[config.mk]
export PLATFORM = asap7
export DESIGN_NAME = matrix_stream_loader
export DESIGN_NICKNAME = d
export VERILOG_FILES = /design/src/rtl/matmul_pkg.sv /design/src/rtl/matrix_stream_loader.sv
export SDC_FILE = /design/constraint.sdc
export NUM_CORES = 1
export LEC_CHECK = 0
export ABC_AREA = 1
export BUFFER_PORTS_ARGS = -buffer_cell BUFx3_ASAP7_75t_R
export CAP_MARGIN = 20
export CORE_ASPECT_RATIO = 1.4
export CORE_MARGIN = 1.5
export CORE_UTILIZATION = 30
export CORNER = BC
export DETAILED_ROUTE_END_ITERATION = 8
export PLACE_DENSITY_LB_ADDON = 0.1
export SLEW_MARGIN = 40
export SYNTH_ARGS = -nofsm -noshare
export SYNTH_HDL_FRONTEND = slang
export SYNTH_SLANG_ARGS = --single-unit
export TNS_END_PERCENT = 5
[constraint.sdc]
# times in ps, capacitances in fF
create_clock -name clk -period 1100 [get_ports clk]
set_input_delay 55 -clock clk [delete_from_list [all_inputs] [get_ports clk]]
set_output_delay 55 -clock clk [all_outputs]
set_load 5 [all_outputs]
[src/rtl/matmul_pkg.sv]
// Shared definitions for the 4x4 matrix multiplier datapath: default sizes,
// loader FSM states and the flat-bus element offset used for packing/unpacking.
package matmul_pkg;

  localparam int N_DEFAULT = 4;
  localparam int W_DEFAULT = 8;

  typedef enum logic [1:0] {
    LOAD_A  = 2'd0,
    LOAD_B  = 2'd1,
    PRESENT = 2'd2
  } state_e;

  // Bit offset of element [i][j] in a row-major flattened N x N bus.
  function automatic int flat_off(input int i, input int j, input int n, input int w);
    return (i * n + j) * w;
  endfunction

endpackage

[src/rtl/matrix_stream_loader.sv]
// Streams A then B (row-major, one element per beat) into held registers and
// presents them as a flat operand pair for the combinational multiplier.
module matrix_stream_loader
  import matmul_pkg::*;
#(
  parameter int N = N_DEFAULT,
  parameter int W = W_DEFAULT
) (
  input  logic             clk,
  input  logic             reset,
  input  logic             clear,
  input  logic [W-1:0]     in_data,
  input  logic             in_valid,
  output logic             in_ready,
  output logic [N*N*W-1:0] a_flat,
  output logic [N*N*W-1:0] b_flat,
  output logic             out_valid,
  input  logic             out_ready,
  output logic [7:0]       pair_cnt
);

  localparam int NE = N * N;
  localparam int IW = $clog2(NE);

  state_e          state_q, state_d;
  logic [IW-1:0]   idx_q, idx_d;
  logic [NE*W-1:0] a_q, a_d;
  logic [NE*W-1:0] b_q, b_d;
  logic [7:0]      cnt_q, cnt_d;
  logic            beat;
  logic            last_beat;

  // Handshake outputs come from registered state only.
  assign in_ready  = (state_q != PRESENT);
  assign out_valid = (state_q == PRESENT);
  assign a_flat    = a_q;
  assign b_flat    = b_q;
  assign pair_cnt  = cnt_q;

  assign beat      = in_valid && in_ready;
  assign last_beat = (idx_q == IW'(NE - 1));

  always_comb begin
    state_d = state_q;
    idx_d   = idx_q;
    a_d     = a_q;
    b_d     = b_q;
    cnt_d   = cnt_q;
    case (state_q)
      LOAD_A: begin
        if (beat) begin
          for (int k = 0; k < NE; k++) begin
            if (idx_q == IW'(k)) a_d[flat_off(k / N, k % N, N, W) +: W] = in_data;
          end
          idx_d = last_beat ? '0 : idx_q + IW'(1);
          if (last_beat) state_d = LOAD_B;
        end
      end
      LOAD_B: begin
        if (beat) begin
          for (int k = 0; k < NE; k++) begin
            if (idx_q == IW'(k)) b_d[flat_off(k / N, k % N, N, W) +: W] = in_data;
          end
          idx_d = last_beat ? '0 : idx_q + IW'(1);
          if (last_beat) state_d = PRESENT;
        end
      end
      PRESENT: begin
        if (out_ready) begin
          cnt_d   = cnt_q + 8'd1;
          state_d = LOAD_A;
        end
      end
      default: state_d = LOAD_A;
    endcase
    // Abort wins over any beat or delivery this cycle and leaves storage untouched.
    if (clear) begin
      state_d = LOAD_A;
      idx_d   = '0;
      a_d     = a_q;
      b_d     = b_q;
      cnt_d   = cnt_q;
    end
  end

  always_ff @(posedge clk or posedge reset) begin
    if (reset) begin
      state_q <= LOAD_A;
      idx_q   <= '0;
      a_q     <= '0;
      b_q     <= '0;
      cnt_q   <= '0;
    end else begin
      state_q <= state_d;
      idx_q   <= idx_d;
      a_q     <= a_d;
      b_q     <= b_d;
      cnt_q   <= cnt_d;
    end
  end

endmodule

Word level (Yosys, flattened, before mapping)
Index checks and enable logic that the tools add are counted. W data, S select, Z words.

Add/sub/neg operators: 2. Equal/unequal tests: 23. Multiplexer cells: 11. Bitwise operators: 1. Reduce and logical (&&, ||, !) cells: 41.

Operators with widths (count): $reduce_and A4 Y1 (32); $eq A4 B4 Y1 const B (8); $eq A4 B3 Y1 const B (4); $mux W4 (4); $mux W2 (6); $ne A3 B3 Y1 const B (4); $add A8 B1 Y8 const B (1); $eq A4 B2 Y1 const B (2); $pmux W2 S3 (1); $reduce_and A5 Y1 (1); $add A4 B1 Y4 const B (1); $eq A4 B1 Y1 const B (1); $logic_not A4 Y1 (1); $reduce_bool A2 Y1 (2); $ne A3 B2 Y1 const B (1); $reduce_and A3 Y1 (1); $eq A2 B1 Y1 const B (1); $eq A2 B2 Y1 const B (1); $logic_not A2 Y1 (1); $ne A2 B2 Y1 const B (1); $reduce_and A2 Y1 (1); $reduce_or A2 Y1 (1); $logic_and A1 B1 Y1 (1); $not A1 Y1 (1).

Bits in registers: 270. Input bits: 13. Output and inout port bits: 266. Word-level logic and storage cells: 113.

Longest topological paths before layout
Gate-level depths: netlist (run 1).

Depth in word-level cells: 5. Mapped depth: 9. Gate-level depth less buffers: 7.

Least setup slack after synthesis (run 1)
OpenSTA, ideal clock, no wires.

Kind: reg2reg. Start: reg idx_q[2]. End: reg a_q[56], in the netlist a_flat[56]. Arrival: 180.1 ps. Slack: 904.5 ps. Stages on the path, launching flop included: 8. Buffers on the path: 1. Period minus slack after synthesis: 195.5 ps. Path through: DFFASRHQNx1 INVx1 NAND2x1 NOR2x1 NAND2x1 BUFx6f NAND2x1 OAI21x1.

Word-level cells in the longest chain between the ends: 2.

RTL lines: start: declaration (RTL line matrix_stream_loader.sv:26) `logic [IW-1:0] idx_q, idx_d;`; start signal: assignment (RTL line matrix_stream_loader.sv:95) `idx_q <= idx_d;`; $eq A4 B3 Y1 (RTL line matrix_stream_loader.sv:53) `if (idx_q == IW'(k)) a_d[flat_off(k / N, k % N, N, W) +: W] = in_data;`; $reduce_and A4 Y1 (no source line); end signal: assignment (RTL line matrix_stream_loader.sv:90) `a_q <= '0;`; end signal: assignment (RTL line matrix_stream_loader.sv:96) `a_q <= a_d;`; end: declaration (RTL line matrix_stream_loader.sv:27) `logic [NE*W-1:0] a_q, a_d;`.

No other way between the ends. A chain may end at the register's enable or synchronous reset.

Worst setup path in the final report (run 1)
Start: reg state_q[1]. End: reg b_q[11], in the netlist b_flat[11].

Word-level cells in the longest chain between the ends: 3. Elaborated cells between the ends (all ways): 4. Those cells by class: eq/ne: 2; reduce/logical: 2.

RTL lines: start: declaration (RTL line matrix_stream_loader.sv:25) `state_e state_q, state_d;`; start signal: assignment (RTL line matrix_stream_loader.sv:94) `state_q <= state_d;`; $ne A2 B2 Y1 (RTL line matrix_stream_loader.sv:34) `assign in_ready = (state_q != PRESENT);`; $logic_and A1 B1 Y1 (RTL line matrix_stream_loader.sv:40) `assign beat = in_valid && in_ready;`; $reduce_and A4 Y1 (no source line) *; end signal: assignment (RTL line matrix_stream_loader.sv:91) `b_q <= '0;`; end signal: assignment (RTL line matrix_stream_loader.sv:97) `b_q <= b_d;`; end: declaration (RTL line matrix_stream_loader.sv:28) `logic [NE*W-1:0] b_q, b_d;`.

Mark *: on every way between the ends. The rest lies on a longest branch, timed or not.

==> Flow_metrics.wiki, run 1 <==
{| class="wikitable"
! Metric !! Value
|-
| Cells after DPL || 1959
|-
| H-tree depth reported by CTS || 1
|-
| Number of buffers created by CTS || 16
|-
| Synthesized area per cell || 0.153 sq um
|-
| Number of setup violations in the final report || 0
|-
| Synth Cell Area || 191 sq um
|-
| Post-layout instance count excluding filler cells || 1998
|-
| Clk Latency, worst-skew pair || 66 ps
|-
| Fraction of final layout cells with drive strength greater than 1 || 23.5%
|-
| Logic pwr share || 17.6%
|-
| M4 wire len || 482 um
|-
| Relative contribution of sequential cells to total power || 37.0%
|-
| Sequential-to-total area share from yosys stat || 53.7%
|-
| Detailed-router iteration count before antenna repair || 4
|-
| Proportion of power drawn by the clock network || 45.4%
|-
| Status || completed
|-
| Worst hold path type || in2reg
|-
| Global-route wire length before repair || 7090 um
|-
| Deepest clock path buffer count || 3
|-
| Wire length on M2 || 1950 um
|-
| Sort of element at the start of the critical path || flip-flop
|-
| Global-route total usage across every layer || 7.23%
|-
| Leak pwr || 122 nW
|-
| Worst Path Class, Setup || reg2reg
|-
| CTS root buf || BUFx8_ASAP7_75t_R
|-
| Avg Vias per Cell || 6.02
|-
| Number of nets in the finished design || 1782
|-
| Type of destination of the critical path || flip-flop
|-
| CP required || 1155 ps
|-
| Number of filler cells placed in the layout || 3129
|-
| Max-slew headroom || 45.0%
|-
| Slew @ Worst Pin || 176 ps
|-
| Hold violation total from the final report || 0
|-
| Total negative slack for setup checks || 0 ps
|-
| Distinct cell type count after synthesis || 26
|-
| Largest fanout on the critical path || 16
|-
| Residual DRC || 0
|-
| Routed wire per std cell || 2.43 um
|-
| Num rows || 110
|-
| Final cell area excluding filler cells || 233 sq um
|-
| Worst-case clock skew || 5.84 ps
|-
| Dpl hpwl || 3360 um
|-
| Area growth, synth to finish || 22.4%
|-
| Routability congestion estimate from global placement || 0.539
|-
| Violation count after the first detailed-routing iteration || 196
|-
| Overall die width || 24.3 um
|-
| Total Wirelength || 4860 um
|-
| Global route overflow || 0
|-
| Fin crit share || 24.8%
|-
| Initial core utilization || 30.2%
|-
| Vias in the first global route || 10700
|-
| Power per cell area || 2780 nW/um^2
|-
| Placement Cell Area || 225 sq um
|-
| Switching component of the power || 222 uW
|-
| Maximum number of pins on one net before global-route repair || 103
|-
| IO Count || 279
|-
| Clock tree from TritonCTS || built
|-
| Std-Cell Core Area || 632 sq um
|-
| Max-slew violation total from the final report || 0
|-
| Synth Warn # || 1
|-
| Total via count after detailed routing || 12000
|-
| Count of cells resized by post-cts repair || 0
|-
| Cell count after synthesis || 1242
|-
| Sinks on Clock Net || 270
|-
| Buffers added on ports || 278
|-
| Diodes inserted || 0
|-
| Crit path time final || 273 ps
|-
| Crit path DAT || 328 ps
|-
| Unrepaired setup endpoints after global routing || no
|-
| Total internal power || 425 uW
|-
| Max Cap Violations || 0
|-
| Antenna Nets Post-Route || 0
|-
| Max frequency || 3660 MHz
|-
| Worst IR drop on VDD || 1670 uV
|-
| Clock slew at the register clock pins of the worst setup and hold paths || 15 ps
|-
| Synth Register Bits || 270
|-
| M3 WL || 2300 um
|-
| Net Sw Frac || 34.3%
|-
| Floorplan die height || 32.8 um
|-
| Die footprint || 798 sq um
|}
==> final timing paths <==
| check | start | end | slack (ps) | cells past startpoint |
|---|---|---|---|---|
| min in group asynchronous | reset | a_flat[48]$_DFFE_PP0P_ | 15 | 4 |
| worst max register to register | state_q[1]$_DFFE_PP0P_ | b_flat[11]$_DFFE_PP0P_ | 827 | 6 |
| worst min register to register | a_flat[120]$_DFFE_PP0P_ | a_flat[120]$_DFFE_PP0P_ | 48 | 2 |
| worst min-delay path | in_data[2] | a_flat[122]$_DFFE_PP0P_ | 4 | 2 |
| worst max-delay path | state_q[1]$_DFFE_PP0P_ | b_flat[11]$_DFFE_PP0P_ | 827 | 6 |
| max in group asynchronous | reset | a_flat[17]$_DFFE_PP0P_ | 926 | 7 |
==> per-layer routing <==
| metal | global-route usage (%) | part of all wire [%] |
|---|---|---|
| M7 | 0 | 0 |
| M6 | 0 | 0 |
| M5 | 1.40 | 2.8 |
| M4 | 3.22 | 9.9 |
| M3 | 14.2 | 47 |
| M2 | 16.6 | 40 |
==> cell usage in the layout, fill, tap and decap left out, drive strengths merged <==
cell | synthesis | routed
NOR2 | 25 | 25
INV | 292 | 296
BUF | 62 | 325
AOI21 | 2 | 2
NOR3 | 1 | 1
AO21 | 14 | 14
AO32 | 1 | 1
AND2 | 3 | 3
OAI21 | 242 | 242
AND3 | 16 | 16
OR2 | 1 | 1
OA21 | 9 | 9
NAND2 | 293 | 293
AO22 | 1 | 1
NAND3 | 2 | 2
DFFASRHQN | 270 | 270
TIEHI | 1 | 270
XOR2 | 7 | 7
==> power by group through the flow <==
stage	clock network, mW	registers (mW)	logic [mW]
global placement	0	0.246	0.113
CTS	0.302	0.240	0.115
finish	0.294	0.240	0.114
global route	0.311	0.240	0.121
floorplan	0	0.246	0.0820
detailed placement	0	0.245	0.114
==> critical path: stages (launching register included) <==
cell,delay [ps]
DFFASRHQNx1_ASAP7_75t_R,57
INVx3_ASAP7_75t_R,11
NOR2x2_ASAP7_75t_R,9
AND3x2_ASAP7_75t_R,59
NAND2x1_ASAP7_75t_R,70
NAND2x1_ASAP7_75t_R,28
OAI21x1_ASAP7_75t_R,11
==> cell usage after synthesis (all sizes together) <==
library cell	number	area [sq um]
AND3	16	1.52
NOR3	1	0.160
XOR2	7	1.12
INV	292	12.8
BUF	62	9.49
AO22	1	0.131
NAND2	293	29.3
AND2	3	0.262
OA21	9	0.919
AOI21	2	0.233
OAI21	242	28.2
TIEHI	1	0.0437
OR2	1	0.0875
NOR2	25	2.25
DFFASRHQN	270	102
NAND3	2	0.321
AO32	1	0.117
AO21	14	1.22
==> cells by family after synthesis <==
family	Yosys count	share of synthesized area (%)
compound gates	269	16.2
xor+xnor	7	0.589
buf+inv	354	11.7
flops	270	53.7
other cells	1	0.0230
simple gates	341	17.8
==> metrics by stage <==
step	hold slack (ps)	util (%)	power [mW]	worst slack (ps)
after floorplan	46.9	-	0.328	530
after global placement	47.9	35.5	0.358	771
after detailed placement	48.1	35.6	0.359	827
after CTS	0.620	36.7	0.656	830
after global routing	1.32	36.9	0.672	814
final	4.23	36.9	0.648	827
==> flip-flops by register name, indices dropped and copies added, names as in the netlist <==
name      cells
a_flat      128
b_flat      128
idx_q         4
pair_cnt      8
state_q       2
==> cell type report <==
cell class / instances / area [sq um] / area share [%]
tie: 270 / 11.8 / 5.06
tap: 220 / 6.42 / 2.75
timing repair buffer: 302 / 27.5 / 11.8
inverter: 292 / 12.8 / 5.50
clock inverter: 4 / 0.394 / 0.169
sequential: 270 / 102 / 43.9
multi-input combinational: 617 / 65.9 / 28.3
clock buffer: 23 / 6.04 / 2.59
==> what timing repair did <==
action	CTS	global route
hold buffers	6	2
setup buffers	0	0
endpoints found under the hold margin	12	2
setup endpoints to repair	0	0
(Power assumes the default switching activity.)
==> run 2, diff against run 1 <==
- clock period: 1100 -> 220 ps (I/O delays scaled with it)
==> Flow_metrics.wiki, run 2 (synthesis results as in run 1) <==
{| class="wikitable"
! Metric !! Value
|-
| Dpl hpwl || 3610 um (+7.7%)
|-
| Endpoint with the worst hold slack || a_flat[126]$_DFFE_PP0P_
|-
| Family of cells with the greatest summed delay on the critical path || simple AND/OR/NAND/NOR gates
|-
| IO Count || 279 (unchanged)
|-
| Sequential cell area || 102 sq um (unchanged)
|-
| Violation count after the first detailed-routing iteration || 176 (-10%)
|-
| Commonest cells after routing, fill and taps aside || BUFx3_ASAP7_75t_R, INVx1_ASAP7_75t_R, DFFASRHQNx1_ASAP7_75t_R, TIEHIx1_ASAP7_75t_R, OAI21x1_ASAP7_75t_R
|-
| Avg Vias per Cell || 6.02 (about the same)
|-
| Status || completed
|-
| Diodes inserted || 0 (unchanged)
|-
| Type of destination of the critical path || flip-flop
|-
| Core Util, Final || 38.2% (+1.3 points)
|-
| Routability congestion estimate from global placement || 0.547 (+1.4%)
|-
| Antenna Nets Post-Route || 0 (unchanged)
|-
| Launch instance of the worst register-to-register path || idx_q[0]$_DFFE_PP0P_
|-
| Proportion of power drawn by the clock network || 45.4% (about the same)
|-
| Number of filler cells placed in the layout || 3122 (-0.22%)
|-
| Worst hold path depth || 6 (+4)
|-
| Uppermost layer routed || M5
|-
| Number of buffers created by CTS || 16 (unchanged)
|-
| HP Start || in_data[6]
|-
| Count of cells resized by post-cts repair || 0 (unchanged)
|-
| Wire length on M2 || 2070 um (+6.6%)
|-
| CTS root buf || BUFx8_ASAP7_75t_R
|-
| Detailed-router iteration count before antenna repair || 4 (unchanged)
|-
| Total Wirelength || 5030 um (+3.5%)
|-
| Die footprint || 798 sq um (unchanged)
|-
| Worst hold path type || in2reg
|-
| M4 wire len || 436 um (-9.5%)
|-
| Buffers added on ports || 278 (unchanged)
|-
| Total negative slack for setup checks || 0 ps (unchanged)
|-
| Fraction of final layout cells with drive strength greater than 1 || 27.1% (+3.6 points)
|-
| Worst-case register-to-register setup slack || 9 ps (-818 ps)
|-
| Cells after DPL || 2008 (+2.5%)
|-
| CP required || 269 ps (-886 ps)
|-
| Number of nets in the finished design || 1872 (+5.1%)
|-
| Crit-path cells || NOR2x1, AND3x4, NAND2x2, NAND2x1, OA21x2, BUFx2
|-
| Clock tree from TritonCTS || built
|-
| Buffering stage count on the worst path with inverters included || 1 (unchanged)
|-
| Relative contribution of sequential cells to total power || 36.5% (-0.5 points)
|-
| Std-Cell Core Area || 632 sq um (unchanged)
|-
| Crit path time final || 211 ps (-62.4 ps)
|-
| Logic pwr share || 18.1% (+0.5 points)
|-
| Unrepaired setup endpoints after global routing || no
|-
| H-tree depth reported by CTS || 1 (unchanged)
|-
| Vias in the first global route || 11300 (+6.0%)
|-
| M3 WL || 2380 um (+3.7%)
|-
| Leak pwr || 133 nW (+9.0%)
|-
| Tightest hold margin || 7.83 ps (+3.60 ps)
|-
| Fin crit share || 95.7% (+71 points)
|-
| Critical-path top delay cell || DFFASRHQNx1_ASAP7_75t_R
|-
| Global-route wire length before repair || 7430 um (+4.7%)
|-
| Worst-case clock skew || 5.75 ps (-0.0845 ps)
|-
| Initial core utilization || 30.2% (unchanged)
|-
| Sinks on Clock Net || 270 (unchanged)
|-
| Worst IR drop on VDD || 8710 uV (+420%)
|-
| Max Cap Violations || 0 (unchanged)
|-
| Largest fanout on the critical path || 17 (+1)
|-
| Number of setup violations in the final report || 0 (unchanged)
|-
| Max-slew violation total from the final report || 0 (unchanged)
|-
| Net Sw Frac || 34.3% (-0.075 points)
|-
| Area growth, synth to finish || 26.8%
|-
| Global-route total usage across every layer || 7.52% (+0.28 points)
|-
| Num rows || 110 (unchanged)
|-
| Sort of element at the start of the critical path || flip-flop
|-
| Total via count after detailed routing || 12600 (+4.5%)
|-
| Logic depth of the worst register-to-register path || 6 (unchanged)
|-
| Max-slew headroom || 66.3% (+21 points)
|-
| Routed wire per std cell || 2.41 um (-0.93%)
|-
| Clock slew at the register clock pins of the worst setup and hold paths || 16 ps (about the same)
|-
| Clk Latency, worst-skew pair || 66 ps (about the same)
|-
| Hold violation total from the final report || 0 (unchanged)
|-
| Floorplan die height || 32.8 um (unchanged)
|-
| Worst Path Class, Setup || reg2reg
|-
| Count of buffers added by post-CTS timing repair for setup || 0 (unchanged)
|-
| Overall die width || 24.3 um (unchanged)
|-
| Most common library cell in the layout ignoring fill and taps || BUFx3_ASAP7_75t_R
|-
| Area of the multi-input gates || 65.9 sq um (about the same)
|-
| Crit path DAT || 260 ps (-69 ps)
|-
| Slew @ Worst Pin || 108 ps (-68.2 ps)
|-
| Post-layout instance count excluding filler cells || 2088 (+4.5%)
|-
| Global route overflow || 0 (unchanged)
|-
| Placement Setup Slack || 18.8 ps (-808 ps)
|-
| Deepest clock path buffer count || 3 (unchanged)
|-
| Max stage delay on crit path || 54 ps (-15 ps)
|-
| Max frequency || 4750 MHz (+30%)
|-
| Maximum number of pins on one net before global-route repair || 47 (-54%)
|-
| Switching component of the power || 1.12 mW (+400%)
|-
| Reg-to-reg endpoint || a_flat[124]$_DFFE_PP0P_
|-
| Power per cell area || 13600 nW/um^2 (+390%)
|-
| Total internal power || 2.15 mW (+410%)
|-
| Residual DRC || 0 (unchanged)
|-
| Worst Setup Slack, final || 9.37 ps (-818 ps)
|}
## run 2: final cells by class
type,count,share of cell area (%)
Clock buffer,24,2.55
Clock inverter,3,0.241
Inverter,292,5.32
Multi-Input combinational cell,617,27.3
Sequential cell,270,42.4
Tap cell,220,2.66
Tie cell,270,4.89
Timing Repair Buffer,392,14.7
## run 2: worst max-delay path by stage
stage / end / depth (start not counted) / slack [ps] / start
final: a_flat[124]$_DFFE_PP0P_ / 6 / 9 / idx_q[0]$_DFFE_PP0P_
after global routing: a_flat[116]$_DFFE_PP0P_ / 8 / 2 / idx_q[0]$_DFFE_PP0P_
after CTS: a_flat[123]$_DFFE_PP0P_ / 6 / 10 / idx_q[0]$_DFFE_PP0P_
after detailed placement: a_flat[116]$_DFFE_PP0P_ / 8 / 19 / idx_q[0]$_DFFE_PP0P_
after global placement: a_flat[119]$_DFFE_PP0P_ / 8 / 18 / idx_q[0]$_DFFE_PP0P_
after floorplan: a_flat[56]$_DFFE_PP0P_ / 7 / 24 / idx_q[2]$_DFFE_PP0P_
## run 2: tightest hold or removal path, stage by stage
cell and delay [ps]:
BUFx2_ASAP7_75t_R 11, BUFx2_ASAP7_75t_R 13, BUFx3_ASAP7_75t_R 12, BUFx2_ASAP7_75t_R 12, OA21x2_ASAP7_75t_R 15, BUFx2_ASAP7_75t_R 12
## run 2: per-layer routing
| layer | vias to the layer above | track usage, % |
|---|---|---|
| M7 | - | 0 |
| M6 | 0 | 0 |
| M5 | 0 | 1.43 |
| M4 | 140 | 2.47 |
| M3 | 610 | 14.9 |
| M2 | 7193 | 18.0 |
| M1 | 4633 | - |
## run 2: stage by stage
stage               area, sq um  total power, mW
finish                      242             3.28
global route                242             3.40
CTS                         241             3.32
detailed placement          231             1.81
global placement            231             1.81
floorplan                   202             1.64
## run 2: power groups by stage
stage	Sequential, mW	Combinational (mW)	Clock (mW)
detailed placement	1.23	0.579	0
global route	1.20	0.627	1.57
global placement	1.23	0.579	0
floorplan	1.23	0.410	0
CTS	1.20	0.598	1.52
finish	1.20	0.592	1.49
## run 2: repair_timing
item | in CTS | in global routing
hold buffers | 51 | 0
setup endpoints to repair | 0 | 0
hold endpoints to repair | 221 | 0
==> run 3, diff against run 2 <==
- CTS_BUF_LIST: unset -> BUFx8_ASAP7_75t_R
==> Flow_metrics.wiki, run 3 (synthesis results as in run 1) <==
{| class="wikitable"
! Metric !! Value
|-
| Launch instance of the worst register-to-register path || idx_q[0]$_DFFE_PP0P_
|-
| Avg Vias per Cell || 5.98 (-0.71%)
|-
| Buffers added on ports || 278 (unchanged)
|-
| Count of cells resized by post-cts repair || 0 (unchanged)
|-
| Deepest clock path buffer count || 3 (unchanged)
|-
| Overall die width || 24.3 um (unchanged)
|-
| Total negative slack for setup checks || 0 ps (unchanged)
|-
| Final cell area excluding filler cells || 244 sq um (+0.78%)
|-
| Die footprint || 798 sq um (unchanged)
|-
| Family of cells with the greatest summed delay on the critical path || simple AND/OR/NAND/NOR gates
|-
| Placement Setup Slack || 18.8 ps (unchanged)
|-
| Diodes inserted || 0 (unchanged)
|-
| Routability congestion estimate from global placement || 0.547 (unchanged)
|-
| CP required || 267 ps (-2 ps)
|-
| Number of buffers created by CTS || 34 (+18)
|-
| Most common library cell in the layout ignoring fill and taps || BUFx3_ASAP7_75t_R
|-
| Clk Latency, worst-skew pair || 63 ps (-3 ps)
|-
| Initial core utilization || 30.2% (unchanged)
|-
| Routed wire per std cell || 2.40 um (-0.36%)
|-
| Unrepaired setup endpoints after global routing || no
|-
| Count of buffers added by post-CTS timing repair for setup || 0 (unchanged)
|-
| Fin crit share || 94.9% (-0.80 points)
|-
| Buffering stage count on the worst path with inverters included || 1 (unchanged)
|-
| Max Cap Violations || 0 (unchanged)
|-
| Std-Cell Core Area || 632 sq um (unchanged)
|-
| Critical-path top delay cell || DFFASRHQNx1_ASAP7_75t_R
|-
| Max-slew headroom || 53.5% (-13 points)
|-
| Dpl hpwl || 3610 um (unchanged)
|-
| Fraction of final layout cells with drive strength greater than 1 || 27.9% (+0.81 points)
|-
| Total Wirelength || 5090 um (+1.2%)
|-
| Total via count after detailed routing || 12700 (+0.81%)
|-
| Max-slew violation total from the final report || 0 (unchanged)
|-
| Worst-case clock skew || 4.07 ps (-1.69 ps)
|-
| Cells after DPL || 2008 (unchanged)
|-
| Critical path depth || 6 (unchanged)
|-
| Number of filler cells placed in the layout || 3146 (+0.77%)
|-
| Global route overflow || 0 (unchanged)
|-
| Commonest cells after routing, fill and taps aside || BUFx3_ASAP7_75t_R, INVx1_ASAP7_75t_R, DFFASRHQNx1_ASAP7_75t_R, TIEHIx1_ASAP7_75t_R, OAI21x1_ASAP7_75t_R
|-
| Maximum number of pins on one net before global-route repair || 38 (-19%)
|-
| Worst-case register-to-register setup slack || 11 ps (+2 ps)
|-
| Crit path time final || 209 ps (-1.77 ps)
|-
| H-tree depth reported by CTS || 2 (+1)
|-
| Crit-path cells || NOR2x1, AND3x4, NAND2x2, NAND2x1, OA21x2, BUFx2
|-
| Worst Setup Slack, final || 11.1 ps (+1.77 ps)
|-
| Worst IR drop on VDD || 5040 uV (-42%)
|-
| Worst setup endpoint || a_flat[125]$_DFFE_PP0P_
|-
| Worst hold path type || in2reg
|-
| Slew @ Worst Pin || 149 ps (+41.2 ps)
|-
| Detailed-router iteration count before antenna repair || 4 (unchanged)
|-
| HP Start || in_valid
|-
| Sinks on Clock Net || 270 (unchanged)
|-
| Type of destination of the critical path || flip-flop
|-
| Leak pwr || 133 nW (+0.64%)
|-
| Logic depth of the worst register-to-register path || 6 (unchanged)
|-
| Post-layout instance count excluding filler cells || 2120 (+1.5%)
|-
| Global-route total usage across every layer || 7.66% (+0.14 points)
|-
| Power per cell area || 14300 nW/um^2 (+5.5%)
|-
| CTS root buf || BUFx8_ASAP7_75t_R
|-
| Crit path DAT || 256 ps (-4 ps)
|-
| Num rows || 110 (unchanged)
|-
| Start point of the critical path || idx_q[0]$_DFFE_PP0P_
|-
| Violation count after the first detailed-routing iteration || 174 (-1.1%)
|-
| Number of setup violations in the final report || 0 (unchanged)
|-
| Clock slew at the register clock pins of the worst setup and hold paths || 13 ps (-3 ps)
|-
| Number of hold-repair buffers added at the cts stage || 53 (+3.9%)
|-
| Reg-to-reg endpoint || a_flat[125]$_DFFE_PP0P_
|-
| Floorplan die height || 32.8 um (unchanged)
|-
| IO Count || 279 (unchanged)
|-
| Global-route wire length before repair || 7510 um (+1.1%)
|-
| Status || completed
|-
| Placement Cell Area || 231 sq um (unchanged)
|-
| Sort of element at the start of the critical path || flip-flop
|-
| Hold violation total from the final report || 0 (unchanged)
|-
| Max stage delay on crit path || 54 ps (about the same)
|-
| Max frequency || 4790 MHz (+0.85%)
|-
| Largest fanout on the critical path || 17 (unchanged)
|-
| Antenna Nets Post-Route || 0 (unchanged)
|-
| Residual DRC || 0 (unchanged)
|-
| Vias in the first global route || 11600 (+2.2%)
|-
| Area growth, synth to finish || 27.8%
|-
| Worst Path Class, Setup || reg2reg
|-
| Number of nets in the finished design || 1890 (+0.96%)
|-
| Clock tree from TritonCTS || built
|}
-- run 3: changes by cell type in the layout (fill, tap and decap cells not counted), sizes merged --
cell	previous run	this run
INV	294	303
BUF	416	440
CKINVDC	1	0
-- run 3: power by group --
| part | switching (mW) | internal (mW) |
|---|---|---|
| clock network | 0.700 | 0.995 |
| logic | 0.406 | 0.183 |
| registers | 0.0191 | 1.18 |
| total | 1.13 | 2.36 |
-- run 3: routing by layer --
metal | GRT usage [%] | vias to the layer above | wire length (um)
M1 | - | 4683 | -
M2 | 17.9 | 7192 | 2070
M3 | 14.9 | 624 | 2380
M4 | 2.87 | 179 | 448
M5 | 1.93 | 0 | 191
M6 | 0 | 0 | 0
M7 | 0 | - | 0
-- run 3: final cells by class --
type                            instances  area, sq um  share of cell area, %
Clock buffer                           48         8.40                   3.45
Clock inverter                         11        0.583                  0.240
Inverter                              292         12.9                   5.28
Multi-Input combinational cell        617         65.9                   27.1
Sequential cell                       270          102                   42.0
Tap cell                              220         6.42                   2.63
Tie cell                              270         11.8                   4.85
Timing Repair Buffer                  392         35.2                   14.5
-- run 3: worst min path at each step --
stage / end / slack [ps] / depth (start not counted)
5_1_grt: idx_q[1]$_DFFE_PP0P_ / 0.3 / 5
2_1_floorplan: idx_q[3]$_DFFE_PP0P_ / 15 / 2
4_1_cts: idx_q[1]$_DFFE_PP0P_ / 0.5 / 5
3_3_place_gp: b_flat[41]$_DFFE_PP0P_ / 19 / 2
6_report: idx_q[1]$_DFFE_PP0P_ / 6 / 5
3_5_place_dp: b_flat[41]$_DFFE_PP0P_ / 19 / 2
-- run 3: worst min-delay path, cell delays in order --
cell                delay [ps]
BUFx2_ASAP7_75t_R           12
BUFx3_ASAP7_75t_R           14
BUFx2_ASAP7_75t_R           15
AO32x1_ASAP7_75t_R          16
BUFx2_ASAP7_75t_R           13
-- run 3: per-stage QoR --
stage                     hold slack, ps  util (%)  power [mW]
after global routing               0.338      38.5        3.62
after floorplan                     15.2         -        1.64
after global placement              19.0      36.5        1.81
after detailed placement            18.5      36.5        1.81
after CTS                          0.521      38.5        3.54
final                               6.42      38.5        3.48
